### src/rtl/prng_arbiter.sv
// prng_arbiter: one 16-bit Galois-free Fibonacci LFSR shared among NREQ
// consumers. The register is advanced STEPS times between delivered words,
// the finished word is frozen, and a round-robin arbiter hands it to exactly
// one requester per grant, so no two consumers ever see overlapping streams.
module prng_arbiter #(
    parameter int          NREQ         = 4,
    parameter int          STEPS        = 16,
    parameter logic [15:0] DEFAULT_SEED = 16'hACE1
) (
    input  logic            clk,
    input  logic            rst_n,
    input  logic            seed_valid,
    input  logic [15:0]     seed,
    output logic            seed_ready,
    input  logic [NREQ-1:0] req,
    output logic [NREQ-1:0] gnt,
    output logic            rnd_valid,
    output logic [15:0]     rnd_data,
    output logic            word_ready
);

    localparam int         PW        = (NREQ > 1) ? $clog2(NREQ) : 1;
    localparam logic [7:0] LAST_STEP = 8'(STEPS - 1);

    typedef enum logic [1:0] {
        S_FILL  = 2'd0,
        S_READY = 2'd1,
        S_GRANT = 2'd2
    } state_t;

    state_t            r_state;
    state_t            w_state_nxt;
    logic [15:0]       r_lfsr;
    logic [7:0]        r_step_cnt;
    logic [PW-1:0]     r_ptr;
    logic [NREQ-1:0]   r_gnt;
    logic [15:0]       r_rnd_data;

    logic              w_seed_acc;
    logic [15:0]       w_seed_val;
    logic              w_fill_done;
    logic              w_grant;
    logic [2*NREQ-1:0] w_req_dbl;
    logic [NREQ-1:0]   w_req_rot;
    logic [PW:0]       w_off;
    logic [PW:0]       w_sum;
    logic [PW-1:0]     w_win;
    logic [PW-1:0]     w_ptr_nxt;
    logic [NREQ-1:0]   w_gnt_vec;

    // x^16 + x^14 + x^13 + x^11 + 1, shifting toward the MSB
    function automatic logic [15:0] lfsr_step(input logic [15:0] v);
        return {v[14:0], v[15] ^ v[13] ^ v[12] ^ v[10]};
    endfunction

    // A seed is only refused while a grant is on the bus; zero would lock up the LFSR
    assign w_seed_acc  = seed_valid & (r_state != S_GRANT);
    assign w_seed_val  = (seed == 16'h0000) ? DEFAULT_SEED : seed;
    assign w_fill_done = (r_step_cnt == LAST_STEP);
    // A seed in READY wins over requests; the request simply stays pending
    assign w_grant     = (r_state == S_READY) & ~w_seed_acc & (|req);

    // Rotate requests so the search always starts at bit 0 = requester ptr
    assign w_req_dbl = {req, req};
    assign w_req_rot = NREQ'(w_req_dbl >> r_ptr);

    // Priority encode the rotated vector: lowest set bit is the winner offset
    always_comb begin
        w_off = '0;
        for (int i = NREQ - 1; i >= 0; i--) begin
            if (w_req_rot[i]) begin
                w_off = (PW+1)'(i);
            end
        end
    end

    assign w_sum     = {1'b0, r_ptr} + w_off;
    assign w_win     = (w_sum >= (PW+1)'(NREQ)) ? PW'(w_sum - (PW+1)'(NREQ)) : PW'(w_sum);
    assign w_ptr_nxt = (w_win == PW'(NREQ - 1)) ? '0 : w_win + PW'(1);
    assign w_gnt_vec = {{(NREQ-1){1'b0}}, 1'b1} << w_win;

    // State register
    always_ff @(posedge clk or negedge rst_n) begin
        if (!rst_n) begin
            r_state <= S_FILL;
        end else begin
            r_state <= w_state_nxt;
        end
    end

    // Next-state logic: FILL -> READY -> GRANT -> FILL, seeds restart FILL
    always_comb begin
        w_state_nxt = r_state;
        case (r_state)
            S_FILL: begin
                if (w_seed_acc)       w_state_nxt = S_FILL;
                else if (w_fill_done) w_state_nxt = S_READY;
            end
            S_READY: begin
                if (w_seed_acc)       w_state_nxt = S_FILL;
                else if (|req)        w_state_nxt = S_GRANT;
            end
            S_GRANT: w_state_nxt = S_FILL;
            default: w_state_nxt = S_FILL;
        endcase
    end

    // Status outputs decoded purely from state
    always_comb begin
        seed_ready = 1'b1;
        word_ready = 1'b0;
        rnd_valid  = 1'b0;
        case (r_state)
            S_READY: word_ready = 1'b1;
            S_GRANT: begin
                seed_ready = 1'b0;
                rnd_valid  = 1'b1;
            end
            default: ;
        endcase
    end

    // LFSR and step counter: advance only in FILL, reload on an accepted seed
    always_ff @(posedge clk or negedge rst_n) begin
        if (!rst_n) begin
            r_lfsr     <= DEFAULT_SEED;
            r_step_cnt <= '0;
        end else if (w_seed_acc) begin
            r_lfsr     <= w_seed_val;
            r_step_cnt <= '0;
        end else if (r_state == S_FILL) begin
            r_lfsr     <= lfsr_step(r_lfsr);
            r_step_cnt <= w_fill_done ? 8'd0 : r_step_cnt + 8'd1;
        end
    end

    // Grant pulse, round-robin pointer and delivered word
    always_ff @(posedge clk or negedge rst_n) begin
        if (!rst_n) begin
            r_gnt      <= '0;
            r_ptr      <= '0;
            r_rnd_data <= '0;
        end else begin
            r_gnt <= w_grant ? w_gnt_vec : '0;
            if (w_grant) begin
                r_ptr      <= w_ptr_nxt;
                r_rnd_data <= r_lfsr;
            end
        end
    end

    assign gnt      = r_gnt;
    assign rnd_data = r_rnd_data;

endmodule
### config.mk
export PLATFORM = asap7
export DESIGN_NAME = prng_arbiter
export DESIGN_NICKNAME = d
export VERILOG_FILES = /design/src/rtl/prng_arbiter.sv
export SDC_FILE = /design/constraint.sdc
export NUM_CORES = 1
export LEC_CHECK = 0
export BUFFER_PORTS_ARGS = -buffer_cell BUFx4_ASAP7_75t_R
export CORE_UTILIZATION = 55
export CORNER = TC
export DETAILED_ROUTE_END_ITERATION = 10
export GPL_TIMING_DRIVEN = 0
export HOLD_SLACK_MARGIN = 15.0
export PLACE_DENSITY = 0.79
export RECOVER_POWER = 25
export SLEW_MARGIN = 10
export SYNTH_ARGS = -nofsm -noshare
export SYNTH_HDL_FRONTEND = slang
export SYNTH_SLANG_ARGS = --single-unit
### constraint.sdc
# times in ps, capacitances in fF
create_clock -name clk -period 330 [get_ports clk]
set_clock_uncertainty 5 [all_clocks]
set_input_delay 33 -clock clk [delete_from_list [all_inputs] [get_ports clk]]
set_output_delay 33 -clock clk [all_outputs]
set_load 2 [all_outputs]
### asap7_excerpts/config.mk
# Some lines of asap7/config.mk
# A value set with ?= is a default, which the design's own settings replace.
export DONT_USE_CELLS          = *x1p*_ASAP7* *xp*_ASAP7*
export DONT_USE_CELLS          += SDF* ICG*
export IO_PLACER_H             ?= M4
export IO_PLACER_V             ?= M5
export MIN_ROUTING_LAYER       ?= M2
export MIN_CLK_ROUTING_LAYER   ?= M4
export MAX_ROUTING_LAYER       ?= M7
### asap7_excerpts/tech.lef
# Some lines of asap7/lef/asap7_tech_1x_201209.lef
LAYER M1
  TYPE ROUTING ;
  DIRECTION VERTICAL ;
  PITCH 0.036 ;
  WIDTH 0.018 ;
END M1
LAYER M2
  TYPE ROUTING ;
  DIRECTION HORIZONTAL ;
  WIDTH 0.018 ;
  PITCH 0.045 0.036 ;
END M2
LAYER M3
  TYPE ROUTING ;
  DIRECTION VERTICAL ;
  PITCH 0.036 ;
  WIDTH 0.018 ;
END M3
LAYER M4
  TYPE ROUTING ;
  DIRECTION HORIZONTAL ;
  PITCH 0.048 ;
  WIDTH 0.024 ;
END M4
LAYER M5
  TYPE ROUTING ;
  DIRECTION VERTICAL ;
  PITCH 0.048 ;
  WIDTH 0.024 ;
END M5
LAYER M6
  TYPE ROUTING ;
  DIRECTION HORIZONTAL ;
  PITCH 0.064 ;
  WIDTH 0.032 ;
END M6
LAYER M7
  TYPE ROUTING ;
  DIRECTION VERTICAL ;
  PITCH 0.064 ;
  WIDTH 0.032 ;
  TYPE ROUTING ;
  DIRECTION VERTICAL ;
END M7
# Some lines of asap7/lef/asap7sc7p5t_28_R_1x_220121a.lef
SITE asap7sc7p5t
  CLASS CORE ;
  SIZE 0.054 BY 0.270 ;
END asap7sc7p5t
### asap7_excerpts/setRC.tcl
# Some lines of asap7/setRC.tcl
# kohm/um and fF/um, for estimates until the routed wires are extracted.
set_layer_rc -layer M2 -resistance 4.62311E-02 -capacitance 1.84542E-01
set_layer_rc -layer M3 -resistance 3.63251E-02 -capacitance 1.53955E-01
set_layer_rc -layer M4 -resistance 2.03083E-02 -capacitance 1.89434E-01
set_layer_rc -layer M5 -resistance 1.93005E-02 -capacitance 1.71593E-01
set_layer_rc -layer M6 -resistance 1.18619E-02 -capacitance 1.76146E-01
set_layer_rc -layer M7 -resistance 1.25311E-02 -capacitance 1.47030E-01
set_wire_rc -signal -resistance 3.23151E-02 -capacitance 1.73323E-01
set_wire_rc -clock -resistance 5.13971E-02 -capacitance 1.44549E-01
### asap7_excerpts/cells.lib
/* Parts of the Liberty data used for synthesis and timing (excerpt, values as in the source).
   Cells: for some kinds of gate, the type with the most instances after synthesis (run 1). Some
   cells of the worst setup path after synthesis (run 1) are included. Some of that path's arcs have
   their delay table, in full. Where several tables fit an arc's edges, the slowest sets its delay;
   tables that set no delay on this path are left out. Further tables are examples, with their first
   few index points only. All files have the units and conditions of the first. Everything else is
   left out. */
/* asap7/lib/NLDM/asap7sc7p5t_AO_RVT_TT_nldm_211120.lib.gz */
library (asap7sc7p5t_AO_RVT_TT_nldm_211120) {
  delay_model : table_lookup;
  capacitive_load_unit (1,ff);
  leakage_power_unit : "1pW";
  time_unit : "1ps";
  voltage_unit : "1V";
  input_threshold_pct_fall : 50;
  input_threshold_pct_rise : 50;
  nom_temperature : 25;
  nom_voltage : 0.7;
  output_threshold_pct_fall : 50;
  output_threshold_pct_rise : 50;
  slew_lower_threshold_pct_fall : 10;
  slew_lower_threshold_pct_rise : 10;
  slew_upper_threshold_pct_fall : 90;
  slew_upper_threshold_pct_rise : 90;
  operating_conditions (PVT_0P7V_25C) {
    process : 1;
    temperature : 25;
    voltage : 0.7;
  }
  cell (AO21x1_ASAP7_75t_R) {
    area : 0.08748;
    leakage_power () {
      value : 121.333;
    }
    pin (Y) {
      direction : output;
      function : "(A1 * A2) + (B)";
    }
    pin (A1) {
      direction : input;
      capacitance : 0.556025;
    }
    pin (A2) {
      direction : input;
      capacitance : 0.57002;
    }
    pin (B) {
      direction : input;
      capacitance : 0.570737;
    }
  }
}
/* asap7/lib/NLDM/asap7sc7p5t_INVBUF_RVT_TT_nldm_220122.lib.gz */
library (asap7sc7p5t_INVBUF_RVT_TT_nldm_211120) {
  lu_table_template (delay_template_7x7_x1) {
    variable_1 : input_net_transition;
    variable_2 : total_output_net_capacitance;
  }
  cell (INVx1_ASAP7_75t_R) {
    area : 0.04374;
    leakage_power () {
      value : 51.1588;
    }
    pin (Y) {
      direction : output;
      function : "!A";
    }
    pin (A) {
      direction : input;
      capacitance : 0.619928;
    }
  }
  cell (INVx3_ASAP7_75t_R) {
    area : 0.0729;
    pin (Y) {
      direction : output;
      function : "!A";
      timing () {
        related_pin : "A";
        timing_sense : negative_unate;
        timing_type : combinational;
        cell_fall (delay_template_7x7_x1) {
          index_1 ("5, 10, 20, 40, 80, 160, 320");
          index_2 ("1.44, 2.88, 5.76, 11.52, 23.04, 46.08, 92.16");
          values ( \
            "5.02483, 6.60537, 9.76791, 16.0529, 28.5313, 53.49, 103.442", \
            "6.43062, 8.34563, 11.4836, 17.7814, 30.2874, 55.1746, 105.261", \
            "8.38607, 10.9878, 14.9703, 21.4408, 33.7908, 58.6813, 108.671", \
            "10.9016, 14.5221, 19.9901, 28.1584, 40.9919, 65.9456, 115.663", \
            "14.0775, 19.1248, 26.7309, 38.0251, 54.6368, 79.9239, 129.536", \
            "18.0532, 24.9279, 35.4328, 51.2369, 74.2073, 107.778, 158.647", \
            "22.4354, 31.8208, 46.311, 68.1924, 99.9926, 145.174, 213.178" \
          );
        }
      }
    }
    pin (A) {
      direction : input;
      capacitance : 1.76686;
    }
  }
}
/* asap7/lib/NLDM/asap7sc7p5t_OA_RVT_TT_nldm_211120.lib.gz */
library (asap7sc7p5t_OA_RVT_TT_nldm_211120) {
  lu_table_template (delay_template_7x7_x1) {
    variable_1 : input_net_transition;
    variable_2 : total_output_net_capacitance;
  }
  cell (OA211x2_ASAP7_75t_R) {
    area : 0.11664;
    pin (Y) {
      direction : output;
      function : "(A1 * B * C) + (A2 * B * C)";
      timing () {
        related_pin : "B";
        timing_sense : positive_unate;
        timing_type : combinational;
        when : "(A1 * A2 * C)";
        cell_fall (delay_template_7x7_x1) {
          index_1 ("5, 10, 20, 40, 80, 160, 320");
          index_2 ("1.44, 2.88, 5.76, 11.52, 23.04, 46.08, 92.16");
          values ( \
            "35.09, 39.0991, 45.5272, 56.2338, 75.6081, 113.393, 188.486", \
            "36.8354, 40.8781, 47.2683, 57.9714, 77.4708, 115.231, 190.341", \
            "40.1358, 44.159, 50.5925, 61.3056, 80.8182, 118.601, 193.693", \
            "47.7278, 51.6978, 58.1822, 68.9126, 88.4301, 126.244, 201.343", \
            "61.6576, 65.7377, 72.195, 82.9658, 102.491, 140.269, 215.308", \
            "82.877, 87.5061, 94.5731, 105.796, 125.486, 163.275, 238.28", \
            "113.474, 118.779, 126.622, 138.773, 158.961, 196.839, 271.905" \
          );
        }
      }
    }
    pin (A1) {
      direction : input;
      capacitance : 0.488092;
    }
    pin (A2) {
      direction : input;
      capacitance : 0.516908;
    }
    pin (B) {
      direction : input;
      capacitance : 0.393812;
    }
    pin (C) {
      direction : input;
      capacitance : 0.404454;
    }
  }
  cell (OA21x2_ASAP7_75t_R) {
    area : 0.10206;
    leakage_power () {
      value : 177.822;
    }
    pin (Y) {
      direction : output;
      function : "(A1 * B) + (A2 * B)";
    }
    pin (A1) {
      direction : input;
      capacitance : 0.554684;
    }
    pin (A2) {
      direction : input;
      capacitance : 0.584891;
    }
    pin (B) {
      direction : input;
      capacitance : 0.572654;
    }
  }
}
/* asap7/lib/NLDM/asap7sc7p5t_SEQ_RVT_TT_nldm_220123.lib */
library (asap7sc7p5t_SEQ_RVT_TT_nldm_220123) {
  power_lut_template (passive_power_template_7x1) {
    variable_1 : input_transition_time;
  }
  cell (DFFASRHQNx1_ASAP7_75t_R) {
    area : 0.37908;
    leakage_power () {
      value : 288.555;
    }
    pin (QN) {
      direction : output;
      function : "IQN";
    }
    pin (CLK) {
      direction : input;
      capacitance : 0.462899;
      internal_power () {
        when : "(!D * !RESETN * !SETN * !QN)";
        rise_power (passive_power_template_7x1) {
          index_1 ("5, 10");
          values ( \
            "0.267014, 0.264108" \
          );
        }
      }
    }
    pin (D) {
      direction : input;
      capacitance : 0.561679;
    }
    pin (RESETN) {
      direction : input;
      capacitance : 0.73979;
    }
    pin (SETN) {
      direction : input;
      capacitance : 1.07945;
    }
    ff (IQN,IQNN) {
      clear : "!SETN";
      clocked_on : "CLK";
      next_state : "!D";
      preset : "!RESETN";
    }
  }
}
/* asap7/lib/NLDM/asap7sc7p5t_SIMPLE_RVT_TT_nldm_211120.lib.gz */
library (asap7sc7p5t_SIMPLE_RVT_TT_nldm_211120) {
  cell (OR3x1_ASAP7_75t_R) {
    area : 0.08748;
    leakage_power () {
      value : 98.7865;
    }
    pin (Y) {
      direction : output;
      function : "(A) + (B) + (C)";
    }
    pin (A) {
      direction : input;
      capacitance : 0.591509;
    }
    pin (B) {
      direction : input;
      capacitance : 0.553062;
    }
    pin (C) {
      direction : input;
      capacitance : 0.553348;
    }
  }
}
# ---- After elaboration in Yosys (flattened, before gate mapping)
# Index checks and enable logic that the tools add are counted.
dict set report totals {
  register_bits 48
  input_bits 23
  out_inout_bits 23
  wordCells 53
}
dict set report op_classes {
  addsub 4
  order_cmp 1
  n_eq_ne 7
  shift 2
  mux 21
  bitwise_logic 7
  n_reduce_logical 5
}
# cell count
set ops {}
lappend ops {{16-bit 2-to-1 mux} 3}
lappend ops {{8-bit 2-to-1 mux} 3}
lappend ops {{2-bit 2-to-1 mux} 10}
lappend ops {{16-bit zero test} 1}
lappend ops {{8-bit by 1-bit adder with 8-bit output, second input constant} 1}
lappend ops {{8-bit by 4-bit == test with 1-bit output, second input constant} 1}
lappend ops {{8-bit by 2-bit >> shifter with 4-bit output} 1}
lappend ops {{2-bit == test, second input constant} 2}
lappend ops {{4-bit 2-to-1 mux} 1}
lappend ops {{2-bit case mux with 2 select lines} 1}
lappend ops {{4-bit OR reduction} 1}
lappend ops {{1-bit by 2-bit left shift with 4-bit output, first input constant} 1}
lappend ops {{2-bit by 2-bit adder with 3-bit output} 1}
lappend ops {{1-bit AND} 3}
lappend ops {{3-bit >= comparator, second input constant} 1}
lappend ops {{1-bit 2-to-1 mux} 3}
lappend ops {{3-bit by 2-bit != test with 1-bit output, second input constant} 1}
lappend ops {{3-bit != test, second input constant} 1}
lappend ops {{1-bit XOR} 3}
lappend ops {{2-bit by 1-bit adder with 2-bit output, second input constant} 1}
lappend ops {{2-bit by 1-bit == test with 1-bit output, second input constant} 1}
lappend ops {{2-bit zero test} 1}
lappend ops {{2-bit != test, second input constant} 1}
lappend ops {{2-bit AND reduction} 1}
lappend ops {{3 further kinds} 3}

# ---- Logic depth before layout (Yosys ltp)
# Gate-level depths: netlist (run 1).
dict set report depth {
  depth_word 10
  depth_mapped 7
  ltp_nobuf 6
}

# ---- Worst setup path before layout (run 1)
# No wires, ideal clock.
dict set report synth_timing {
  path_type {register to register}
  startpoint {reg r_ptr[0]}
  endpoint {reg r_gnt[1] (netlist: gnt[1])}
  setup_time_ps 20.0
  arrival_time_ps 236.7
  required_ps 305.0
  setup_slack_ps 68.4
  path_stages_with_launch 8
  path_buffers 1
  period_less_slack_ps 261.6
  path_cell_list {DFFASRHQNx1 BUFx4f INVx3 OR4x1 OA211x2 AND2x2 XNOR2x1 AND3x2}
}
dict set report synth_between {
  elab_chain_len 10
  elab_cells_between_ends 11
  cone_classes {add/sub: 2; order compare: 1; shift: 2; mux: 6}
}
# item line_no
set synth_lines {}
lappend synth_lines {{start: declaration} 35} ;# logic [PW-1:0] r_ptr;
lappend synth_lines {{start signal: assignment} 146} ;# r_ptr <= w_ptr_nxt;
lappend synth_lines {{8-bit by 2-bit >> shifter with 4-bit output} 65} ;# assign w_req_rot = NREQ'(w_req_dbl >> r_ptr);
lappend synth_lines {{2-bit 2-to-1 mux (4 in series)} 71} ;# if (w_req_rot[i]) begin
lappend synth_lines {{2-bit by 2-bit adder with 3-bit output *} 77} ;# assign w_sum = {1'b0, r_ptr} + w_off;
lappend synth_lines {{3-bit >= comparator / 2-bit by 1-bit subtractor with 2-bit output (equally long branches)} 78} ;# assign w_win = (w_sum >= (PW+1)'(NREQ)) ? PW'(w_sum - (PW+1)'(NREQ)) : PW'(w_sum);
lappend synth_lines {{2-bit 2-to-1 mux *} 78}
lappend synth_lines {{1-bit by 2-bit left shift with 4-bit output *} 80} ;# assign w_gnt_vec = {{(NREQ-1){1'b0}}, 1'b1} << w_win;
lappend synth_lines {{4-bit 2-to-1 mux *} 144} ;# r_gnt <= w_grant ? w_gnt_vec : '0;
lappend synth_lines {{end signal: assignment} 144}
lappend synth_lines {{end: declaration} 36} ;# logic [NREQ-1:0] r_gnt;
# Mark *: on every way between the ends. The rest lies on a longest branch, timed or not.
# A chain may end at the register's enable or synchronous reset.

# ---- Worst setup path after layout (run 1)
dict set report layout_timing {
  startpoint {reg r_state[0]}
  endpoint {out word_ready}
}
dict set report layout_between {
  elab_chain_len 2
}
# item line_no
set layout_lines {}
lappend layout_lines {{start: declaration} 31} ;# state_t r_state;
lappend layout_lines {{start signal: assignment} 87} ;# r_state <= w_state_nxt;
lappend layout_lines {{2-bit by 1-bit == test with 1-bit output} 113} ;# case (r_state)
lappend layout_lines {{1-bit 2-to-1 mux} 113}
lappend layout_lines {{end: declaration} 19} ;# output logic word_ready
# No other way between the ends.

# ---- Use of the excerpt's cells after synthesis (run 1)
# cell_type count total_area_um2
set synth_cells_by_type {}
lappend synth_cells_by_type {DFFASRHQNx1 48 18.196}
lappend synth_cells_by_type {INVx1 43 1.881}
lappend synth_cells_by_type {OA21x2 26 2.654}
lappend synth_cells_by_type {AO21x1 19 1.662}
lappend synth_cells_by_type {OR3x1 19 1.662}
lappend synth_cells_by_type {OA211x2 3 0.350}
lappend synth_cells_by_type {INVx3 1 0.073}
lappend synth_cells_by_type {{types not in the excerpt (29)} 115 12.116}
lappend synth_cells_by_type {total 274 38.593}

# ---- Cell delays on the worst setup path before layout (run 1)
# No wires, ideal clock.
dict set report synth_launch {
  path_type {register to register}
  launch_clock_arrival_ps 0.0
}
# cell_type pins edge_in_out input_transition_ps load_fF arc_delay_ps
set synth_arcs {}
lappend synth_arcs {DFFASRHQNx1 {CLK -> QN} {rise -> rise} 0.0 1.00 51.6}
lappend synth_arcs {BUFx4f {A -> Y} {rise -> rise} 21.9 7.72 27.3}
lappend synth_arcs {INVx3 {A -> Y} {rise -> fall} 21.1 5.01 14.2}
lappend synth_arcs {OR4x1 {A -> Y} {fall -> fall} 16.0 0.39 32.1}
lappend synth_arcs {OA211x2 {B -> Y} {fall -> fall} 11.6 1.42 37.3}
lappend synth_arcs {AND2x2 {A -> Y} {fall -> fall} 15.5 2.60 26.3}
lappend synth_arcs {XNOR2x1 {B -> Y} {fall -> rise} 13.8 2.13 18.2}
lappend synth_arcs {AND3x2 {C -> Y} {rise -> rise} 26.9 0.56 29.7}
dict set report synth_path_end {
  arrival_time_ps 236.7
  required_ps 305.0
  setup_slack_ps 68.4
}

==> results.tsv, run 1 <==
stage	metric	value	unit
drt	wl_m3	403	µm
place	io_buffers	44	
timing	finalSetupViolCount	0	
clock_tree	clock-sinks	48	
grt	grt_pass1_wl	1.26	mm
clock_tree	path_clk_slew	46	ps
worst_setup_path	arrival	262	ps
synth	ys_types	36	
clock_tree	cts_resized	0	
power_and_ir_drop	ir_worst_vdd	2.66	mV
drt	drc	0	
grt	grt_max_degree	41	
clock_tree	cts_max_level	2	
timing	slew_viol_final	0	
final_layout	area_growth	26.9	%
synth	syn_inst	274	
grt	grt_usage	0.0894	
die	chipWidth	10.4	µm
worst_setup_path	worstSetupPathType	flip-flop to output pin	
final_layout	diodes	0	
final_layout	multi_input_area	16.8	µm²
grt	grt_pass1_vias	2746	
power_and_ir_drop	p_per_area	6380	nW/µm²
die	start_util	0.573	
clock_tree	numCtsBuffers	5	
synth	synth.most_common_cell	DFFASRHQNx1	
synth	yosysWarnings	1	
drt	wl_m4	69	µm
drt	drt.antenna.violating_nets	0	
run_status	status	completed	
synth	ys_seq_area_frac	0.471	
timing	finalCritPeriodShare	0.910	
drt	dr.pass1.iters	3	
clock_tree	clockBufferDepth	2	
timing	max_clock_freq	3330	MHz
place	gp_congestion	0.539	
worst_setup_path	r2r_start	r_state[0]$_DFFE_PN0P_	
synth	yosysTopAreaCellShare	0.471	
grt	grt_overflow	0	
hold_path	hold-path-endpoint	r_lfsr[11]$_DFFE_PN1P_	
die	core	67.4	µm²
job	cap_viol_max_count	0	
synth	async_reset_ff_frac	1.00	
final_layout	drive_gt1_frac	0.384	
drt	wl	780	µm
power_and_ir_drop	leakage	34.7	nW
worst_setup_path	start_kind	flip-flop	
synth	synth_area	38.6	µm²
clock_tree	clockRootBuffer	BUFx2	
timing	fin_crit	300	ps
timing	tightest_slew	180	ps
timing	timing.final.ws_setup	29.6	ps
synth	ys_seq_elements	48	
place	dp.final_hpwl	584	µm
clock_tree	cts_hold_buf	20	
drt	wl_per_cell	1.72	µm
timing	max_slew_margin	0.438	
die	fp-row-count	30	
hold_path	hp-class	primary input to flip-flop	
drt	vias	2981	
drt	drt-m2-wl	271	µm
clock_tree	tritoncts	built	
timing	rsz0062_at_grt	false	
synth	synth_top_cell_by_area	DFFASRHQNx1	
place	dp_slack	49.2	ps
clock_tree	clk_latency	59	ps
hold_path	hold_depth	5	
timing	finalSetupTns	0	ps
worst_setup_path	r2r-end	r_lfsr[9]$_DFFE_PN0P_	
worst_setup_path	r2r_setup_slack	39	ps
clock_tree	cts_setup_buffers	0	
final_layout	fillers	375	
synth	ys_dominant_reg_cell	DFFASRHQNx1	
drt	drtIter0Drc	70	
final_layout	seq_area	18.2	µm²
synth	netlist_top_cells_area	DFFASRHQNx1, OA21x2, INVx1	
worst_setup_path	critPathMaxFanout	10	
die	die_area	108	µm²
drt	vias_per_cell	6.58	
worst_setup_path	reg2reg_depth	6	
hold_path	hold_start	seed[11]	
die	die_h	10.4	µm
worst_setup_path	endpoint_kind	output pin	
synth	synth_common_cells	DFFASRHQNx1, INVx1, OA21x2	
synth	synth.avg_cell_area	0.141	µm²
timing	hold_violations	0	
final_layout	fin_nets	415	
die	io_pins	46	
worst_setup_path	cp.required	292	ps
cells by family (layout without fill, tap and decap cells):
group,count (synthesis),count (layout),share of synthesized area
other,1,48,0.00113
AO/OA/AOI/OAI,86,86,0.254
XOR/XNOR,4,4,0.0170
buffers and inverters,67,139,0.0922
AND/OR/NAND/NOR,68,68,0.164
flip-flops,48,48,0.471
report_power, final:
| part | leakage, nW | total, mW | switching (mW) | internal, mW |
|---|---|---|---|---|
| sequential | 7.86 | 0.146 | 0.00969 | 0.136 |
| clock | 0.674 | 0.0802 | 0.0592 | 0.0209 |
| combinational | 26.2 | 0.0862 | 0.0424 | 0.0438 |
final cells by class:
type / instances / share of cell area
tie cells: 48 / 0.0429
inverters: 54 / 0.0518
flip-flops and latches: 48 / 0.371
clock buffers: 5 / 0.00744
clock inverters: 3 / 0.00565
multi-input cells: 158 / 0.343
well taps: 60 / 0.0357
repair buffers: 64 / 0.121
plain buffers: 13 / 0.0208
layer usage:
| metal | GRT usage | part of all wire |
|---|---|---|
| M5 | 0.0282 | 0.044 |
| M3 | 0.194 | 0.52 |
| M7 | 0 | 0 |
| M2 | 0.186 | 0.35 |
| M6 | 0 | 0 |
| M4 | 0.0249 | 0.088 |
state kept, by name, summed over array words and instances, names as in the netlist:
register / flops
r_state: 2
rnd_data: 16
r_ptr: 2
r_lfsr: 16
r_step_cnt: 8
gnt: 4
layout by cell type (no fill, tap or decap), drive strengths merged:
cell / count
AND2: 5
AND3: 7
AND5: 1
AO21: 21
AO22: 9
AO32: 10
AOI21: 2
AOI22: 1
BUF: 82
DFFASRHQN: 48
INV: 57
NAND2: 9
NOR2: 14
NOR3: 1
OA21: 26
OA211: 3
OA222: 7
OA31: 1
OAI21: 4
OAI22: 2
OR2: 4
OR3: 19
OR4: 6
OR5: 2
TIEHI: 48
XNOR2: 3
XOR2: 1
metrics by stage:
step / instance area, µm² / power (mW) / utilization / std cells / hold slack, ps
4_1_cts: 49.0 / 0.312 / 0.727 / 453 / 24.0
2_1_floorplan: 40.6 / 0.207 / - / 321 / 1.33
6_report: 49.0 / 0.313 / 0.727 / 453 / 24.2
5_1_grt: 49.0 / 0.322 / 0.727 / 453 / 23.0
3_5_place_dp: 46.9 / 0.232 / 0.696 / 425 / 55.1
3_3_place_gp: 46.9 / 0.231 / 0.696 / 425 / 54.1
worst max-delay path, cell delays in order (launching register included):
cell and delay [ps]:
DFFASRHQNx1 93, INVx1 22, BUFx2 35, AND2x2 27, BUFx4 25
worst max-delay path by stage:
stage,startpoint,endpoint
floorplan,r_ptr[0]$_DFFE_PN0P_,gnt[1]$_DFF_PN0_
global placement,r_state[0]$_DFFE_PN0P_,rnd_data[1]$_DFFE_PN0P_
detailed placement,r_state[0]$_DFFE_PN0P_,rnd_data[2]$_DFFE_PN0P_
CTS,r_state[0]$_DFFE_PN0P_,word_ready
global route,r_state[0]$_DFFE_PN0P_,word_ready
finish,r_state[0]$_DFFE_PN0P_,word_ready
Power figures use the tool's default switching activity.
==> inputs of run 2 (changes only) <==
--- a/config.mk
+++ b/config.mk
@@ -5,6 +5,7 @@
 export SDC_FILE = /design/constraint.sdc
 export NUM_CORES = 1
 export LEC_CHECK = 0
+export ABC_AREA = 1
 export BUFFER_PORTS_ARGS = -buffer_cell BUFx4_ASAP7_75t_R
 export CORE_UTILIZATION = 55
 export CORNER = TC
==> run 2 against run 1 <==
Net effect:
- via count rose by 2.8%
- critical path type is now flip-flop to flip-flop
- global-route usage is 0.090 points higher
- cell area increased by 5.4%
==> results.tsv, run 2 <==
stage	metric	value	unit	change
final_layout	final_cell_mix	INVx1, DFFASRHQNx1, TIEHIx1		was DFFASRHQNx1, TIEHIx1, BUFx4
hold_path	hold-path-endpoint	r_lfsr[7]$_DFFE_PN1P_		was r_lfsr[11]$_DFFE_PN1P_
clock_tree	path_clk_slew	47	ps	was 46 ps
power_and_ir_drop	p_per_area	13300	nW/µm²	was 6380 nW/µm²
drt	drt.antenna.violating_nets	0		unchanged
synth	synth_common_cells	INVx1, DFFASRHQNx1, AO21x1		was DFFASRHQNx1, INVx1, OA21x2
drt	vias	3065		was 2981
place	dp.final_hpwl	558	µm	was 584 µm
timing	finalSetupTns	0	ps	unchanged
clock_tree	clockRootBuffer	BUFx2		unchanged
drt	dr.pass1.iters	3		unchanged
worst_setup_path	r2r_start	r_ptr[0]$_DFFE_PN0P_		was r_state[0]$_DFFE_PN0P_
die	fp-row-count	31		was 30
timing	finalCritPeriodShare	0.970		was 0.910
final_layout	final_common_cell	INVx1		
clock_tree	tritoncts	built		unchanged
worst_setup_path	endpoint_kind	flip-flop		was output pin
final_layout	area_growth	28.6	%	was 26.9%
timing	slew_viol_final	0		unchanged
timing	hold_ws	23.4	ps	was 24.2 ps
worst_setup_path	start_kind	flip-flop		unchanged
grt	grt_max_degree	41		unchanged
synth	async_reset_ff_frac	1.00		unchanged
synth	synth.avg_cell_area	0.136	µm²	was 0.141 µm²
drt	vias_per_cell	6.26		was 6.58
worst_setup_path	r2r_setup_slack	10	ps	was 39 ps
hold_path	hp-class	primary input to flip-flop		unchanged
die	chipWidth	10.5	µm	was 10.4 µm
power_and_ir_drop	p_comb_frac	0.561		was 0.276
drt	wl	790	µm	was 780 µm
timing	max_clock_freq	3130	MHz	was 3330 MHz
synth	ys_seq_elements	48		unchanged
run_status	status	completed		unchanged
power_and_ir_drop	p_clk_frac	0.115		was 0.256
hold_path	hold_start	seed[7]		was seed[11]
worst_setup_path	critPathMaxFanout	5		was 10
synth	synth.most_common_cell	INVx1		was DFFASRHQNx1
power_and_ir_drop	p_sw	0.291	mW	was 0.111 mW
grt	grt_usage	0.0903		was 0.0894
grt	grt_pass1_vias	2885		was 2746
clock_tree	clk_latency	59	ps	about the same
clock_tree	clock-sinks	48		unchanged
die	start_util	0.566		was 0.573
clock_tree	cts_max_level	2		unchanged
clock_tree	clockBufferDepth	2		unchanged
drt	drtIter0Drc	80		was 70
die	die_area	111	µm²	was 108 µm²
synth	yosysWarnings	1		unchanged
power_and_ir_drop	seqPwrFrac	0.323		was 0.468
hold_path	hold_depth	4		was 5
worst_setup_path	arrival	362	ps	was 262 ps
place	io_buffers	45		was 44
timing	hold_violations	0		unchanged
place	gp_congestion	0.539		about the same
die	die_h	10.5	µm	was 10.4 µm
final_layout	diodes	0		unchanged
worst_setup_path	cp.required	372	ps	was 292 ps
final_layout	drive_gt1_frac	0.285		was 0.384
synth	syn_inst	296		was 274
power_and_ir_drop	leakage	34.2	nW	was 34.7 nW
synth	netlist_top_cells_area	DFFASRHQNx1, AO21x1, NOR2x1		was DFFASRHQNx1, OA21x2, INVx1
synth	ys_dominant_reg_cell	DFFASRHQNx1		unchanged
timing	finalSetupViolCount	0		unchanged
power_and_ir_drop	internal_power	0.395	mW	was 0.201 mW
timing	tightest_slew	171	ps	was 180 ps
timing	fin_crit	320	ps	was 300 ps
timing	max_slew_margin	0.465		was 0.438
worst_setup_path	worstSetupPathType	flip-flop to flip-flop		was flip-flop to output pin
power_and_ir_drop	ir_worst_vdd	3.18	mV	was 2.66 mV
synth	synth_area	40.2	µm²	was 38.6 µm²
drt	wl_per_cell	1.61	µm	was 1.72 µm
final_layout	fin_nets	450		was 415
die	core	71.0	µm²	was 67.4 µm²
die	io_pins	46		unchanged
timing	rsz0062_at_grt	true		was false
job	cap_viol_max_count	0		unchanged
worst_setup_path	r2r-end	gnt[0]$_DFF_PN0_		was r_lfsr[9]$_DFFE_PN0P_
drt	drc	0		unchanged
clock_tree	numCtsBuffers	5		unchanged
power_and_ir_drop	switching_share	0.424		was 0.356
synth	synth_top_cell_by_area	DFFASRHQNx1		unchanged
synth	yosysTopAreaCellShare	0.453		was 0.471
grt	grt_overflow	0		unchanged
synth	ys_seq_area_frac	0.453		was 0.471
grt	grt_pass1_wl	1.30	mm	was 1.26 mm
worst_setup_path	reg2reg_depth	10		was 6
synth	ys_types	29		was 36
## run 2: cell count changes in the layout (fill, tap and decap cells not counted), sizes merged, moves of 9 or more
cell / delta
AO21: +17
AO22: -9
BUF: +11
NAND2: +9
NOR2: +20
OA21: -24
OR3: -17
## run 2: cell families after synthesis
| logic type | after synthesis | share of synthesized area |
|---|---|---|
| AND/OR/NAND/NOR | 87 | 0.211 |
| AO/OA/AOI/OAI | 81 | 0.214 |
| buffers and inverters | 73 | 0.0962 |
| flip-flops | 48 | 0.453 |
| XOR/XNOR | 6 | 0.0243 |
| other | 1 | 0.00109 |
## run 2: through the flow
step,total power [mW],std cells,util,cell area (µm²),setup WS [ps]
final,0.686,490,0.728,51.6,10.0
after floorplan,0.511,343,-,42.2,24.7
after global routing,0.712,490,0.728,51.6,-0.673
after CTS,0.672,486,0.723,51.3,4.97
after detailed placement,0.591,450,0.685,48.6,7.69
after global placement,0.587,450,0.685,48.6,9.23
## run 2: critical path: stages, from the launching register on
cell and delay (ps):
DFFASRHQNx1 84, BUFx4 45, NOR2x1 19, OAI21x1 17, NAND2x2 21, NOR2x2 18, NAND2x2 16, XOR2x1 30
NOR2x1 20, NOR2x1 12, AND2x2 20
## run 2: worst max path at each step
stage | end | start | slack (ps)
after floorplan | r_ptr[1]$_DFFE_PN0P_ | r_ptr[0]$_DFFE_PN0P_ | 25
after global placement | r_ptr[1]$_DFFE_PN0P_ | r_ptr[0]$_DFFE_PN0P_ | 9
after detailed placement | r_ptr[1]$_DFFE_PN0P_ | r_ptr[0]$_DFFE_PN0P_ | 8
after CTS | r_ptr[1]$_DFFE_PN0P_ | r_ptr[0]$_DFFE_PN0P_ | 5
after global routing | r_ptr[1]$_DFFE_PN0P_ | r_ptr[0]$_DFFE_PN0P_ | -0.7
final | gnt[0]$_DFF_PN0_ | r_ptr[0]$_DFFE_PN0P_ | 10
## run 2: what timing repair did
item / CTS / global route
hold buffers: 28 / 0
setup endpoints to repair: 0 / 1
hold endpoints to repair: 63 / 0
resized for setup: 0 / 1
setup buffers: 0 / 3
## run 2: metal layers
metal	part of all wire	wire (µm)	vias up	global-route usage
M7	0	0	-	0
M4	0.12	93	37	0.0245
M3	0.50	397	205	0.188
M2	0.34	266	1644	0.196
M1	-	-	1179	-
M5	0.041	32	0	0.0315
M6	0	0	0	0
## run 2: cell type report
type | count | area (µm²)
fill | 374 | 19.3
tap | 62 | 1.81
timing repair buffer | 77 | 7.00
tie | 48 | 2.10
buffer | 11 | 1.04
sequential | 48 | 18.2
clock inverter | 3 | 0.277
multi-input combinational | 174 | 18.1
clock buffer | 5 | 0.365
inverter | 62 | 2.80
## run 2: power by group through the flow
stage	Combinational, mW	Clock [mW]	Sequential [mW]
global placement	0.360	0	0.227
global route	0.403	0.0849	0.224
floorplan	0.286	0	0.225
CTS	0.369	0.0801	0.223
finish	0.385	0.0791	0.222
detailed placement	0.363	0	0.228
==> inputs of run 3 (changes only) <==
--- a/config.mk
+++ b/config.mk
@@ -7,12 +7,14 @@
 export LEC_CHECK = 0
 export ABC_AREA = 1
 export BUFFER_PORTS_ARGS = -buffer_cell BUFx4_ASAP7_75t_R
-export CORE_UTILIZATION = 55
+export CAP_MARGIN = 20
+export CORE_ASPECT_RATIO = 1.25
+export CORE_UTILIZATION = 50
 export CORNER = TC
 export DETAILED_ROUTE_END_ITERATION = 10
 export GPL_TIMING_DRIVEN = 0
 export HOLD_SLACK_MARGIN = 15.0
-export PLACE_DENSITY = 0.79
+export PLACE_DENSITY = 0.73
 export RECOVER_POWER = 25
 export SLEW_MARGIN = 10
 export SYNTH_ARGS = -nofsm -noshare
==> run 3 against run 2 <==
Net effect:
- sequential power is essentially flat
- utilization is 5.6 points lower
- routed wire length is 2.0% lower
- power down 0.13%
- via count fell by 3.4%
- die area up 8.3%
- critical path depth is 2 higher
- first-iteration DRC count rose by 18%
- cell area grew 0.42%
- maximum frequency increased by 1.9%
- critical path type unchanged
- largest cell class unchanged
- largest power group unchanged
==> results.tsv, run 3 (synthesis results as in run 2) <==
stage	metric	value	unit	change
clock_tree	numCtsBuffers	5		unchanged
die	core	77.2	µm²	was 71.0 µm²
final_layout	fin_nets	448		was 450
grt	grt_pass1_wl	1.31	mm	was 1.30 mm
timing	max_slew_margin	0.465		about the same
final_layout	diodes	0		unchanged
final_layout	final_common_cell	INVx1		unchanged
drt	wl	774	µm	was 790 µm
final_layout	final_util	0.672		was 0.728
timing	max_clock_freq	3190	MHz	was 3130 MHz
worst_setup_path	worstSetupPathType	flip-flop to flip-flop		unchanged
grt	grt_pass1_vias	2959		was 2885
timing	rsz0062_at_grt	false		was true
drt	dr.pass1.iters	2		was 3
place	dp.final_hpwl	586	µm	was 558 µm
drt	vias_per_cell	5.95		was 6.26
place	gp_congestion	0.548		was 0.539
final_layout	area_growth	29.1	%	was 28.6%
job	cap_viol_max_count	0		unchanged
die	fp-row-count	36		was 31
die	start_util	0.520		was 0.566
final_layout	fillers	434		was 374
worst_setup_path	r2r_setup_slack	16	ps	was 10 ps
clock_tree	cts_max_level	2		unchanged
drt	drc	0		unchanged
place	placedCellCount	460		was 450
grt	grt_overflow	0		unchanged
final_layout	postLayoutCellArea	51.8	µm²	was 51.6 µm²
grt	grt_max_degree	41		unchanged
worst_setup_path	r2r_start	r_ptr[0]$_DFFE_PN0P_		unchanged
drt	vias	2962		was 3065
clock_tree	tritoncts	built		unchanged
drt	wl_m3	424	µm	was 397 µm
worst_setup_path	r2r-end	r_ptr[1]$_DFFE_PN0P_		was gnt[0]$_DFF_PN0_
timing	hold_violations	0		unchanged
place	io_buffers	45		unchanged
place	place_area	48.9	µm²	was 48.6 µm²
power_and_ir_drop	ir_worst_vdd	3.91	mV	was 3.18 mV
timing	finalCritPeriodShare	0.951		was 0.970
drt	drt.antenna.violating_nets	0		unchanged
worst_setup_path	startpoint	r_ptr[0]$_DFFE_PN0P_		unchanged
worst_setup_path	timing.critical_path.to	r_ptr[1]$_DFFE_PN0P_		was gnt[0]$_DFF_PN0_
timing	slew_viol_final	0		unchanged
timing	finalSetupTns	0	ps	unchanged
final_layout	final_cell_mix	INVx1, DFFASRHQNx1, TIEHIx1		unchanged
timing	fin_crit	314	ps	was 320 ps
worst_setup_path	critPathMaxFanout	10		was 5
worst_setup_path	cp.required	368	ps	was 372 ps
die	die_area	120	µm²	was 111 µm²
clock_tree	clockBufferDepth	2		unchanged
worst_setup_path	endpoint_kind	flip-flop		unchanged
final_layout	post_layout_nonfiller_instances	498		was 490
drt	wl_m4	69	µm	was 93 µm
worst_setup_path	reg2reg_depth	12		was 10
power_and_ir_drop	leakage	34.2	nW	about the same
final_layout	drive_gt1_frac	0.282		was 0.285
timing	finalSetupViolCount	0		unchanged
worst_setup_path	start_kind	flip-flop		unchanged
clock_tree	clock-sinks	48		unchanged
die	io_pins	46		unchanged
drt	drt-m2-wl	245	µm	was 266 µm
run_status	status	completed		unchanged
die	die_h	12.0	µm	was 10.5 µm
grt	grt_usage	0.0829		was 0.0903
clock_tree	clockRootBuffer	BUFx2		unchanged
drt	wl_per_cell	1.55	µm	was 1.61 µm
clock_tree	clk_latency	58	ps	was 59 ps
clock_tree	path_clk_slew	48	ps	was 47 ps
die	chipWidth	10.0	µm	was 10.5 µm
worst_setup_path	arrival	352	ps	was 362 ps
power_and_ir_drop	power	0.685	mW	was 0.686 mW
power_and_ir_drop	p_per_area	13200	nW/µm²	was 13300 nW/µm²
drt	drtIter0Drc	94		was 80
timing	tightest_slew	171	ps	about the same
hold_path	hp-class	primary input to flip-flop		unchanged
## run 3: changes by cell type in the layout (fill, tap and decap cells not counted), sizes merged
cell / previous run / this run
INV: 65 / 64
BUF: 93 / 92
## run 3: routing by layer
metal  vias up  part of all wire  global-route usage
M6           0                 0                   0
M1        1176                 -                   -
M3         163              0.55               0.191
M5           0             0.045              0.0309
M4          34             0.089              0.0194
M2        1589              0.32               0.159
M7           -                 0                   0
## run 3: per-stage QoR
step / setup slack, ps / hold WS, ps
2_1_floorplan: 24.7 / 1.33
3_3_place_gp: 7.29 / 54.8
3_5_place_dp: 4.03 / 55.9
4_1_cts: 2.66 / 21.2
5_1_grt: 1.14 / 18.4
6_report: 16.0 / 21.8
## run 3: layout make-up
class                           count  area (µm²)  share of cell area
Inverter                           62        2.81              0.0543
Timing Repair Buffer               75        6.81               0.131
Tap cell                           72        2.10              0.0405
Tie cell                           48        2.10              0.0405
Sequential cell                    48        18.2               0.351
Multi-Input combinational cell    174        18.1               0.348
Clock inverter                      2       0.175             0.00337
Buffer                             11        1.06              0.0205
Clock buffer                        6       0.539              0.0104
## run 3: how the worst min path moves through the flow
stage / start / to / slack (ps) / cells after the start
after floorplan: rst_n / r_lfsr[0]$_DFFE_PN1P_ / 1 / 0
after global placement: rst_n / rnd_data[3]$_DFFE_PN0P_ / 55 / 1
after detailed placement: rst_n / rnd_data[3]$_DFFE_PN0P_ / 56 / 1
after CTS: seed[10] / r_lfsr[10]$_DFFE_PN1P_ / 21 / 4
after global routing: seed[13] / r_lfsr[13]$_DFFE_PN1P_ / 18 / 4
final: seed[13] / r_lfsr[13]$_DFFE_PN1P_ / 22 / 4
## run 3: critical path, stage by stage, from the launching register on
cell and delay, ps:
DFFASRHQNx1 63, BUFx3 27, BUFx12f 23, NAND2x2 16, INVx2 11, OAI21x1 18, NAND2x2 16, NOR2x2 17
NAND2x2 13, XOR2x1 31, NOR2x1 21, OAI21x1 20, NAND2x2 17
## run 3: repair_timing
item | 4_1_cts | 5_1_grt
hold endpoints to repair | 63 | 0
setup endpoints to repair | 0 | 3
resized for setup | 0 | 1
hold buffers | 28 | 0
setup buffers | 0 | 2
## run 3: report_power, final
group	internal, mW	switching [mW]	leakage (nW)
combinational	0.174	0.206	25.6
sequential	0.194	0.0256	7.81
clock	0.0287	0.0574	0.784
